$ cat src/rtl/axil_resp_pkg.sv
// ---------------------------------------------------------------------------
// axil_resp_pkg
// Shared definitions for the AXI4-Lite write responder: the B-channel
// response codes and the default base address of the BRAM decode window.
// ---------------------------------------------------------------------------
package axil_resp_pkg;

  typedef enum logic [1:0] {
    RESP_OKAY   = 2'b00,
    RESP_SLVERR = 2'b10,
    RESP_DECERR = 2'b11
  } resp_e;

  localparam logic [31:0] DEFAULT_BASE_ADDR = 32'h4000_0000;

endpackage

$ cat src/rtl/axil_wr_responder_if.sv
// ---------------------------------------------------------------------------
// axil_wr_if
// AXI4-Lite write-path bundle (AW, W and B channels, no read channel).
//   master modport : drives awvalid/awaddr/awprot, wvalid/wdata/wstrb, bready
//   slave modport  : drives awready, wready, bvalid/bresp
// ---------------------------------------------------------------------------
interface axil_wr_if #(
  parameter int ADDR_W = 32,
  parameter int DATA_W = 32
);

  logic                  awvalid;
  logic                  awready;
  logic [ADDR_W-1:0]     awaddr;
  logic [2:0]            awprot;
  logic                  wvalid;
  logic                  wready;
  logic [DATA_W-1:0]     wdata;
  logic [DATA_W/8-1:0]   wstrb;
  logic                  bvalid;
  logic                  bready;
  logic [1:0]            bresp;

  modport master (
    output awvalid, awaddr, awprot, wvalid, wdata, wstrb, bready,
    input  awready, wready, bvalid, bresp
  );

  modport slave (
    input  awvalid, awaddr, awprot, wvalid, wdata, wstrb, bready,
    output awready, wready, bvalid, bresp
  );

endinterface

$ cat src/rtl/axil_sync_fifo.sv
// ---------------------------------------------------------------------------
// axil_sync_fifo
// Single-clock FIFO with full/empty flags. Pushes while full and pops while
// empty are ignored. Storage is not reset; only the pointers are.
//   clk, rst (sync, active-high)
//   push, din  : write side
//   pop, dout  : read side, dout shows the current head (first-word fall-through)
//   full, empty: status flags
// ---------------------------------------------------------------------------
module axil_sync_fifo #(
  parameter int WIDTH = 8,
  parameter int DEPTH = 4
) (
  input  logic             clk,
  input  logic             rst,
  input  logic             push,
  input  logic [WIDTH-1:0] din,
  input  logic             pop,
  output logic [WIDTH-1:0] dout,
  output logic             full,
  output logic             empty
);

  localparam int PW = $clog2(DEPTH);

  logic [WIDTH-1:0] store [DEPTH];
  logic [PW:0]      wr_ptr;
  logic [PW:0]      rd_ptr;
  logic             do_push;
  logic             do_pop;

  // Extra pointer bit distinguishes full from empty when the indices match.
  assign full    = (wr_ptr[PW] != rd_ptr[PW]) && (wr_ptr[PW-1:0] == rd_ptr[PW-1:0]);
  assign empty   = (wr_ptr == rd_ptr);
  assign do_push = push && !full;
  assign do_pop  = pop && !empty;
  assign dout    = store[rd_ptr[PW-1:0]];

  always_ff @(posedge clk) begin
    if (rst) begin
      wr_ptr <= '0;
      rd_ptr <= '0;
    end else begin
      if (do_push) wr_ptr <= wr_ptr + 1'b1;
      if (do_pop)  rd_ptr <= rd_ptr + 1'b1;
    end
  end

  always_ff @(posedge clk) begin
    if (do_push) store[wr_ptr[PW-1:0]] <= din;
  end

endmodule

$ cat src/rtl/axil_wr_responder.sv
// ---------------------------------------------------------------------------
// axil_wr_responder
// AXI4-Lite write responder. AW and W beats are buffered in separate FIFOs,
// paired in arrival order, decoded against the BRAM window and turned into a
// one-cycle memory write plus a B response.
//   clk_100MHz, reset_rtl_0 (sync, active-high)
//   s_axi           : axil_wr_if.slave (AW, W, B channels)
//   mem_we          : one-cycle write pulse per OKAY write
//   mem_addr        : word index (awaddr - BASE_ADDR) >> 2
//   mem_wdata/wstrb : write data and byte strobes
//   flood_active    : flood guard tripped for the current window
//   drop_count      : saturating count of guard-rejected writes
// Optional feature macro: AXIL_FLOOD_GUARD_EN enables the flood guard; when
// undefined, flood_active/drop_count are tied low and no counters exist.
// ---------------------------------------------------------------------------
module axil_wr_responder
  import axil_resp_pkg::*;
#(
  parameter int              ADDR_W       = 32,
  parameter int              DATA_W       = 32,
  parameter logic [ADDR_W-1:0] BASE_ADDR  = ADDR_W'(DEFAULT_BASE_ADDR),
  parameter int              MEM_WORDS    = 2048,
  parameter int              FIFO_DEPTH   = 4,
  parameter int              FLOOD_WINDOW = 256,
  parameter int              FLOOD_LIMIT  = 64,
  localparam int             MEM_AW       = $clog2(MEM_WORDS),
  localparam int             STRB_W       = DATA_W / 8
) (
  input  logic              clk_100MHz,
  input  logic              reset_rtl_0,
  axil_wr_if.slave          s_axi,
  output logic              mem_we,
  output logic [MEM_AW-1:0] mem_addr,
  output logic [DATA_W-1:0] mem_wdata,
  output logic [STRB_W-1:0] mem_wstrb,
  output logic              flood_active,
  output logic [15:0]       drop_count
);

  localparam logic [ADDR_W:0] WIN_LO = {1'b0, BASE_ADDR};
  localparam logic [ADDR_W:0] WIN_HI = WIN_LO + (ADDR_W+1)'(4 * MEM_WORDS);

  logic                     ready_en;
  logic                     aw_full, aw_empty, w_full, w_empty;
  logic                     aw_push, w_push, commit;
  logic [ADDR_W+2:0]        aw_dout;
  logic [DATA_W+STRB_W-1:0] w_dout;
  logic [ADDR_W-1:0]        head_addr;
  logic [2:0]               head_prot;
  logic [DATA_W-1:0]        head_data;
  logic [STRB_W-1:0]        head_strb;
  logic [ADDR_W-1:0]        offset;
  logic                     in_range, aligned, guard_block, write_ok;
  logic                     bvalid_q;
  resp_e                    bresp_q, resp_c;

  function automatic logic [15:0] sat_inc16(input logic [15:0] v);
    return (v == 16'hFFFF) ? v : v + 16'd1;
  endfunction

  // Ready is held low through reset and rises the cycle after it releases.
  always_ff @(posedge clk_100MHz) begin
    if (reset_rtl_0) ready_en <= 1'b0;
    else             ready_en <= 1'b1;
  end

  assign s_axi.awready = ready_en && !aw_full;
  assign s_axi.wready  = ready_en && !w_full;
  assign aw_push       = s_axi.awvalid && s_axi.awready;
  assign w_push        = s_axi.wvalid && s_axi.wready;

  axil_sync_fifo #(.WIDTH(ADDR_W + 3), .DEPTH(FIFO_DEPTH)) u_aw_fifo (
    .clk   (clk_100MHz),
    .rst   (reset_rtl_0),
    .push  (aw_push),
    .din   ({s_axi.awaddr, s_axi.awprot}),
    .pop   (commit),
    .dout  (aw_dout),
    .full  (aw_full),
    .empty (aw_empty)
  );

  axil_sync_fifo #(.WIDTH(DATA_W + STRB_W), .DEPTH(FIFO_DEPTH)) u_w_fifo (
    .clk   (clk_100MHz),
    .rst   (reset_rtl_0),
    .push  (w_push),
    .din   ({s_axi.wdata, s_axi.wstrb}),
    .pop   (commit),
    .dout  (w_dout),
    .full  (w_full),
    .empty (w_empty)
  );

  assign {head_addr, head_prot} = aw_dout;
  assign {head_data, head_strb} = w_dout;

  // Pair heads only when the single-entry B register is free or draining.
  assign commit   = !aw_empty && !w_empty && (!bvalid_q || s_axi.bready);

  assign in_range = ({1'b0, head_addr} >= WIN_LO) && ({1'b0, head_addr} < WIN_HI);
  assign aligned  = (head_addr[1:0] == 2'b00);
  assign offset   = head_addr - BASE_ADDR;

`ifdef AXIL_FLOOD_GUARD_EN
  localparam int WIN_W = (FLOOD_WINDOW > 1) ? $clog2(FLOOD_WINDOW) : 1;
  localparam int CNT_W = $clog2(FLOOD_LIMIT + 1);

  logic [WIN_W-1:0] win_cnt;
  logic [CNT_W-1:0] commit_cnt, cnt_base;
  logic             wrap, flood_q, flood_base, hit, flood_eff, drop;
  logic [15:0]      drop_q;

  // In the wrap cycle the decision already belongs to the new window.
  assign wrap        = (win_cnt == WIN_W'(FLOOD_WINDOW - 1));
  assign cnt_base    = wrap ? '0 : commit_cnt;
  assign flood_base  = wrap ? 1'b0 : flood_q;
  assign hit         = (int'(cnt_base) + 1) >= FLOOD_LIMIT;
  assign flood_eff   = flood_base || hit;
  assign guard_block = flood_eff && !head_prot[0];
  assign drop        = commit && in_range && aligned && guard_block;

  always_ff @(posedge clk_100MHz) begin
    if (reset_rtl_0) begin
      win_cnt    <= '0;
      commit_cnt <= '0;
      flood_q    <= 1'b0;
      drop_q     <= '0;
    end else begin
      win_cnt <= wrap ? '0 : win_cnt + 1'b1;
      if (commit) begin
        commit_cnt <= (cnt_base == CNT_W'(FLOOD_LIMIT)) ? cnt_base : cnt_base + 1'b1;
        flood_q    <= flood_eff;
      end else begin
        commit_cnt <= cnt_base;
        flood_q    <= flood_base;
      end
      if (drop) drop_q <= sat_inc16(drop_q);
    end
  end

  assign flood_active = flood_q;
  assign drop_count   = drop_q;
`else
  assign guard_block  = 1'b0;
  assign flood_active = 1'b0;
  assign drop_count   = 16'd0;
`endif

  always_comb begin
    resp_c = RESP_OKAY;
    if (!in_range)        resp_c = RESP_DECERR;
    else if (!aligned)    resp_c = RESP_SLVERR;
    else if (guard_block) resp_c = RESP_SLVERR;
  end

  assign write_ok = commit && (resp_c == RESP_OKAY);

  // ---- commit stage -> registered B and memory port ----
  always_ff @(posedge clk_100MHz) begin
    if (reset_rtl_0) begin
      bvalid_q  <= 1'b0;
      bresp_q   <= RESP_OKAY;
      mem_we    <= 1'b0;
      mem_addr  <= '0;
      mem_wdata <= '0;
      mem_wstrb <= '0;
    end else begin
      mem_we <= write_ok;
      if (commit) begin
        bvalid_q <= 1'b1;
        bresp_q  <= resp_c;
      end else if (s_axi.bready) begin
        bvalid_q <= 1'b0;
      end
      if (write_ok) begin
        mem_addr  <= offset[MEM_AW+1:2];
        mem_wdata <= head_data;
        mem_wstrb <= head_strb;
      end
    end
  end

  assign s_axi.bvalid = bvalid_q;
  assign s_axi.bresp  = bresp_q;

  logic unused_ok;
  assign unused_ok = ^{head_prot, offset[ADDR_W-1:MEM_AW+2], offset[1:0],
                       FLOOD_WINDOW[0], FLOOD_LIMIT[0]};

endmodule

$ cat src/flat_wrapper.sv
// flat-port wrapper written by rule: the top's interface ports become plain ports
module axil_wr_responder_flat import axil_resp_pkg::*;
#(
  parameter int              ADDR_W       = 32,
  parameter int              DATA_W       = 32,
  parameter logic [ADDR_W-1:0] BASE_ADDR  = ADDR_W'(DEFAULT_BASE_ADDR),
  parameter int              MEM_WORDS    = 2048,
  parameter int              FIFO_DEPTH   = 4,
  parameter int              FLOOD_WINDOW = 256,
  parameter int              FLOOD_LIMIT  = 64,
  localparam int             MEM_AW       = $clog2(MEM_WORDS),
  localparam int             STRB_W       = DATA_W / 8
)
  (clk_100MHz, reset_rtl_0, mem_we, mem_addr, mem_wdata, mem_wstrb, flood_active, drop_count, s_axi_awvalid, s_axi_awaddr, s_axi_awprot, s_axi_wvalid, s_axi_wdata, s_axi_wstrb, s_axi_bready, s_axi_awready, s_axi_wready, s_axi_bvalid, s_axi_bresp);
  axil_wr_if #(.ADDR_W(ADDR_W), .DATA_W(DATA_W)) s_axi_i ();
  input  logic clk_100MHz;
  input  logic reset_rtl_0;
  output logic mem_we;
  output logic [MEM_AW-1:0] mem_addr;
  output logic [DATA_W-1:0] mem_wdata;
  output logic [STRB_W-1:0] mem_wstrb;
  output logic flood_active;
  output logic [15:0] drop_count;
  input wire logic [$bits(s_axi_i.awvalid)-1:0] s_axi_awvalid;
  input wire logic [$bits(s_axi_i.awaddr)-1:0] s_axi_awaddr;
  input wire logic [$bits(s_axi_i.awprot)-1:0] s_axi_awprot;
  input wire logic [$bits(s_axi_i.wvalid)-1:0] s_axi_wvalid;
  input wire logic [$bits(s_axi_i.wdata)-1:0] s_axi_wdata;
  input wire logic [$bits(s_axi_i.wstrb)-1:0] s_axi_wstrb;
  input wire logic [$bits(s_axi_i.bready)-1:0] s_axi_bready;
  output wire logic [$bits(s_axi_i.awready)-1:0] s_axi_awready;
  output wire logic [$bits(s_axi_i.wready)-1:0] s_axi_wready;
  output wire logic [$bits(s_axi_i.bvalid)-1:0] s_axi_bvalid;
  output wire logic [$bits(s_axi_i.bresp)-1:0] s_axi_bresp;
  assign s_axi_i.awvalid = s_axi_awvalid;
  assign s_axi_i.awaddr = s_axi_awaddr;
  assign s_axi_i.awprot = s_axi_awprot;
  assign s_axi_i.wvalid = s_axi_wvalid;
  assign s_axi_i.wdata = s_axi_wdata;
  assign s_axi_i.wstrb = s_axi_wstrb;
  assign s_axi_i.bready = s_axi_bready;
  assign s_axi_awready = s_axi_i.awready;
  assign s_axi_wready = s_axi_i.wready;
  assign s_axi_bvalid = s_axi_i.bvalid;
  assign s_axi_bresp = s_axi_i.bresp;
  axil_wr_responder #(.ADDR_W(ADDR_W), .DATA_W(DATA_W), .BASE_ADDR(BASE_ADDR), .MEM_WORDS(MEM_WORDS), .FIFO_DEPTH(FIFO_DEPTH), .FLOOD_WINDOW(FLOOD_WINDOW), .FLOOD_LIMIT(FLOOD_LIMIT)) u_core (.clk_100MHz(clk_100MHz), .reset_rtl_0(reset_rtl_0), .s_axi(s_axi_i), .mem_we(mem_we), .mem_addr(mem_addr), .mem_wdata(mem_wdata), .mem_wstrb(mem_wstrb), .flood_active(flood_active), .drop_count(drop_count));
endmodule
$ cat config.mk
export PLATFORM = asap7
export DESIGN_NAME = axil_wr_responder_flat
export DESIGN_NICKNAME = d
export VERILOG_FILES = /design/src/rtl/axil_resp_pkg.sv /design/src/rtl/axil_wr_responder_if.sv /design/src/rtl/axil_sync_fifo.sv /design/src/rtl/axil_wr_responder.sv /design/src/flat_wrapper.sv
export SDC_FILE = /design/constraint.sdc
export NUM_CORES = 1
export LEC_CHECK = 0
export BUFFER_PORTS_ARGS = -buffer_cell BUFx2_ASAP7_75t_R
export CAP_MARGIN = 20
export CORE_ASPECT_RATIO = 1.5
export CORE_MARGIN = 1
export CORE_UTILIZATION = 64
export CORNER = BC
export DETAILED_ROUTE_END_ITERATION = 12
export PLACE_DENSITY_LB_ADDON = 0.2
export SYNTH_ARGS = -nofsm -noshare
export SYNTH_HDL_FRONTEND = slang
export SYNTH_SLANG_ARGS = --single-unit
$ cat constraint.sdc
# times in ps, capacitances in fF
create_clock -name clk_100MHz -period 551 [get_ports clk_100MHz]
set_input_delay 110.2 -clock clk_100MHz [delete_from_list [all_inputs] [get_ports clk_100MHz]]
set_output_delay 110.2 -clock clk_100MHz [all_outputs]
set_load 0.5 [all_outputs]
# Yosys cells after proc, flatten, opt, wreduce, memory -nomap -nowiden
# Memories as Yosys holds them, arrays and structs flattened. A register that Yosys moved wholly into a read port is not among the register bits.
# Cells that the tools add are included.
dict set report totals {
  wordCells 58
  inputBits 76
  memories 2
  latchBits 0
  reg_bits 28
  rom_bits 0
  ramBits 284
}
dict set report op_classes {
  mux 11
  n_bitwise 0
  div_mod_pow 0
  shift 0
  reduce_logical 23
  multipliers 0
  n_lt_le_gt_ge 2
  add_sub_neg 5
  n_eq_ne 6
}
# name depth word_bits read_ports rd_clocked_by_memory_dff write_ports line
set mem_list {}
lappend mem_list {u_core.u_w_fifo.store 4 36 1 1 1 axil_sync_fifo.sv:26} ;# logic [WIDTH-1:0] store [DEPTH];
lappend mem_list {u_core.u_aw_fifo.store 4 35 1 1 1 axil_sync_fifo.sv:26}
# cell count
set op_table {}
lappend op_table {{32-bit by 31-bit >= comparator with 1-bit output (second input constant)} 1}
lappend op_table {{32-bit by 31-bit < comparator with 1-bit output (second input constant)} 1}
lappend op_table {{1-bit logical AND} 14}
lappend op_table {{13-bit by 1-bit subtractor with 13-bit output (second input constant)} 1}
lappend op_table {{3-bit by 1-bit adder with 3-bit output (second input constant)} 4}
lappend op_table {{2-bit 2-to-1 mux} 4}
lappend op_table {{1-bit 2-to-1 mux} 7}
lappend op_table {{3-bit == test} 2}
lappend op_table {{1-bit logical NOT} 5}
lappend op_table {{2-bit == test} 2}
lappend op_table {{2-bit logical NOT} 2}
lappend op_table {{1-bit != test} 2}
lappend op_table {{2-bit nonzero test} 1}
lappend op_table {{1-bit logical OR} 1}

# Logic depth before layout (Yosys ltp)
dict set report logic_depth {
  depth_word 8
  mapped_depth 9
  depth_no_buf 6
}

# Modules after synthesis
# Synthesis repeated with hierarchy kept, for this count alone.
dict set report unflattened {
  cells_unflattened 1981
  hier_area_um2 244.609
}
# module area_each_um2 seq_area_each_um2 cells_each n_inst
set modules_own_cells {}
lappend modules_own_cells {{axil_sync_fifo at u_core.u_w_fifo} 102.862 44.323 836 1}
lappend modules_own_cells {{axil_sync_fifo at u_core.u_aw_fifo} 102.789 43.157 825 1}
lappend modules_own_cells {axil_wr_responder 38.958 15.163 320 1}

# Worst setup path before layout
# No wires, ideal clock.
dict set report synth_path {
  kind {input to register}
  start {input s_axi_bready}
  end {register u_core.mem_addr[1]}
  path_slack_ps 304.5
  cell_stages 6
  t_arrival_ps 236.4
  path_cell_list {OAI21x1 AO21x2 BUFx6f BUFx6f OR4x1 OA211x2}
}
dict set report synth_via {
  elab_chain_cells 3
}
# item line
set synth_rtl {}
lappend synth_rtl {{start: declaration} flat_wrapper.sv:30} ;# input wire logic [$bits(s_axi_i.bready)-1:0] s_axi_bready;
lappend synth_rtl {{1-bit logical OR} axil_wr_responder.sv:98} ;# assign commit = !aw_empty && !w_empty && (!bvalid_q || s_axi.bready);
lappend synth_rtl {{1-bit logical AND} axil_wr_responder.sv:98}
lappend synth_rtl {{1-bit logical AND} axil_wr_responder.sv:156} ;# assign write_ok = commit && (resp_c == RESP_OKAY);
lappend synth_rtl {{end signal: assignment} axil_wr_responder.sv:176} ;# mem_addr <= offset[MEM_AW+1:2];
lappend synth_rtl {{end: declaration} axil_wr_responder.sv:33} ;# output logic [MEM_AW-1:0] mem_addr,
# No other way between the ends.
# A chain may end at the register's enable or synchronous reset.

==> results by group <==
Outcome
  – Outcome: finished, final reports clean

Placed design
  – GP Congestion: 0.528
  – Port bufs: 125
  – Cell area after placement: 210 sq um
  – Post-DP HPWL: 2240 microns

Final layout
  – Layout cell share with drive strength beyond 1: 21.3%
  – Area grow syn2layout: 6.11%
  – N_diodes: 0
  – Area of the multi-input gates: 89.2 sq um
  – Seq. cell area: 98.6 sq um
  – Post-route cell area: 217 sq um
  – Fin nets: 1682
  – Layout fillers: 1659

Power
  – P per Cell Area: 11400 nW/um^2
  – Worst ir drop on vdd: 4500 uV
  – Tot Pwr: 2.48 mW
  – Lkg Pwr: 130 nW

Synth
  – Seq cells post-synth: 338
  – Syn Inst Count: 1562
  – Yosys top cell area share: 48.2%
  – Syn. warnings: 1
  – Largest cells by area after synthesis: DFFHQNx1 (48%), AO21x1 (12%), NOR2x1 (12%)
  – FFs w/ async S/R, synth: 0%
  – Seq/Total Area, Yosys: 48.2%
  – Yosys cell types: 34
  – Synth Area per Inst: 0.131 sq um
  – Cell accounting for the most synthesized area: DFFHQNx1
  – Mapped cell area: 205 sq um
  – Main flop type after synthesis: DFFHQNx1

STA
  – Max Freq: 2790 MHz
  – Slew @ Worst Pin: 289 ps
  – Rel. slew slack: 9.69%
  – Unrepaired setup endpoints after global routing: no
  – Hold Slack: 40.8 ps
  – Setup Viol. Count Final: 0
  – Clock Skews: 7.23 ps
  – Minimum clock period: 359 ps
  – Setup TNS: 0 ps
  – Fin. max-slew vios: 0
  – Final hold vios: 0
  – Period utilisation layout: 65.2%

Drt
  – Routed wire length: 3640 microns
  – DRC: 0
  – Final ANT Viol Nets: 0
  – Vias/cell: 7.29
  – DRT iter0 DRCs: 232
  – DR pass1 iterations: 4
  – Via count: 12949
  – DR WL/cell: 2.05 microns

Floorplan
  – Num ports: 146
  – CORE AREA: 314 sq um
  – Rows: 80
  – Die height: 23.9 microns
  – Initial cell density of the core: 65.2%
  – Die width: 16.6 microns
  – Die ar.: 397 sq um

Clock network
  – Post-CTS Repair Setup Buffers: 0
  – Clk Latency, worst-skew pair: 67 ps
  – Root buffer cell: BUFx8
  – Cts repair resizes: 0
  – H-tree lvl count: 1
  – CTS Buffer Depth: 3
  – Num CTS Buffers: 17
  – Clk sinks: 338
  – Clk pin slew, worst setup/hold paths: 14 ps
  – Post-CTS Hold Buffers: 0
  – CTS tree: built

Global routing
  – First-pass GRT wire length: 5720 microns
  – Total grt overflow: 0
  – Largest net degree at the start of global routing: 147
  – Vias in the first global route: 11893
  – Total GRT Usage: 10.8%

Flow run
  – Max-cap violations: 0

Setup path
  – Worst Path Required: 611 ps
  – Arr. time, crit path: 420 ps
  – CP Capture Type: register
  – Worst Setup Start Kind: register
  – CP max FO: 49
  – Reg-to-reg slack, setup: 192 ps
  – Kind of critical path: reg -> reg

Hold path
  – Hold/Removal Path Class: reg -> reg
## cells by family (layout without fill, tap and decap cells)
kind of cell	after synthesis	in the layout	synth area share, %
XOR/XNOR	12	12	0.976
other	1	17	0.0214
buffers and inverters	287	325	8.22
AND/OR/NAND/NOR	488	488	21.5
flip-flops	338	338	48.2
AO/OA/AOI/OAI	436	436	21.1
## cell usage after synthesis, types with 3 or more instances
cell type / count
XNOR2x2: 4
AO21x1: 278
OA211x2: 141
AND3x1: 16
AND4x1: 14
OA21x2: 4
XOR2x2: 3
DFFHQNx1: 338
OR3x1: 5
OR4x1: 47
BUFx3: 8
AND5x1: 6
BUFx2: 113
NAND2x1: 103
NOR2x1: 274
XOR2x1: 5
INVx1: 159
BUFx6f: 6
AND2x2: 16
## layout by cell type, fill, tap and decap left out, types with 16 or more instances in the layout
master,instances
INVx1,159
NAND2x1,103
AO21x1,278
OA211x2,141
BUFx2,129
NOR2x1,274
AND3x1,16
OR4x1,47
TIELOx1,17
DFFHQNx1,337
AND2x2,16
## per-stage QoR
| step | setup WS, ps | utilization, % | std cells |
|---|---|---|---|
| floorplan | 304 | - | 1578 |
| global placement | 196 | 67.0 | 1746 |
| detailed placement | 195 | 67.0 | 1746 |
| CTS | 194 | 69.1 | 1775 |
| global route | 182 | 69.2 | 1776 |
| finish | 192 | 69.2 | 1776 |
## power by group
part / switching, mW / total (mW) / internal, mW
registers: 0.141 / 1.37 / 1.23
logic: 0.191 / 0.479 / 0.288
clock network: 0.309 / 0.632 / 0.323
## final timing paths
kind	endpoint	cells after the start	start
min reg2reg	u_core.s_axi.bresp[1]	1	u_core.s_axi.bresp[1]
min	u_core.s_axi.bresp[1]	1	u_core.s_axi.bresp[1]
max reg2reg	u_core.mem_addr[7]	6	register
max	u_core.mem_addr[7]	6	register
## cell type report
| type | count | share of cell area (%) |
|---|---|---|
| repair buffers | 136 | 4.75 |
| inverters | 160 | 3.23 |
| flip-flops and latches | 338 | 45.4 |
| well taps | 160 | 2.15 |
| multi-input cells | 936 | 41.1 |
| clock inverters | 4 | 0.134 |
| tie cells | 17 | 0.342 |
| clock buffers | 25 | 2.91 |
## sequential cells by signal, summed over array words and instances (netlist names), 2 cells and up, named ones only
signal / flops
u_core.u_aw_fifo.store: 128
u_core.u_w_fifo.store: 144
u_core.s_axi.bresp: 2
u_core.mem_addr: 11
u_core.mem_wstrb: 4
u_core.u_w_fifo.wr_ptr: 3
u_core.u_w_fifo.rd_ptr: 3
u_core.u_aw_fifo.wr_ptr: 3
u_core.u_aw_fifo.rd_ptr: 3
u_core.mem_wdata: 32
## routing by layer
| metal | track usage [%] | part of all wire [%] | routed length, microns | vias up |
|---|---|---|---|---|
| M7 | 0 | 0 | 0 | - |
| M6 | 0 | 0 | 0 | 0 |
| M5 | 2.75 | 3.4 | 123 | 0 |
| M4 | 2.64 | 8.9 | 325 | 95 |
| M3 | 23.9 | 51 | 1850 | 601 |
| M2 | 23.3 | 37 | 1340 | 7028 |
| M1 | - | - | - | 5225 |
## critical path, stage by stage (launching register included)
cell and delay (ps):
DFFHQNx1 85, INVx2 41, OR3x1 34, AO21x1 17, OA222x2 67, OR4x1 51
OA211x2 28
Power figures use the tool's default switching activity.
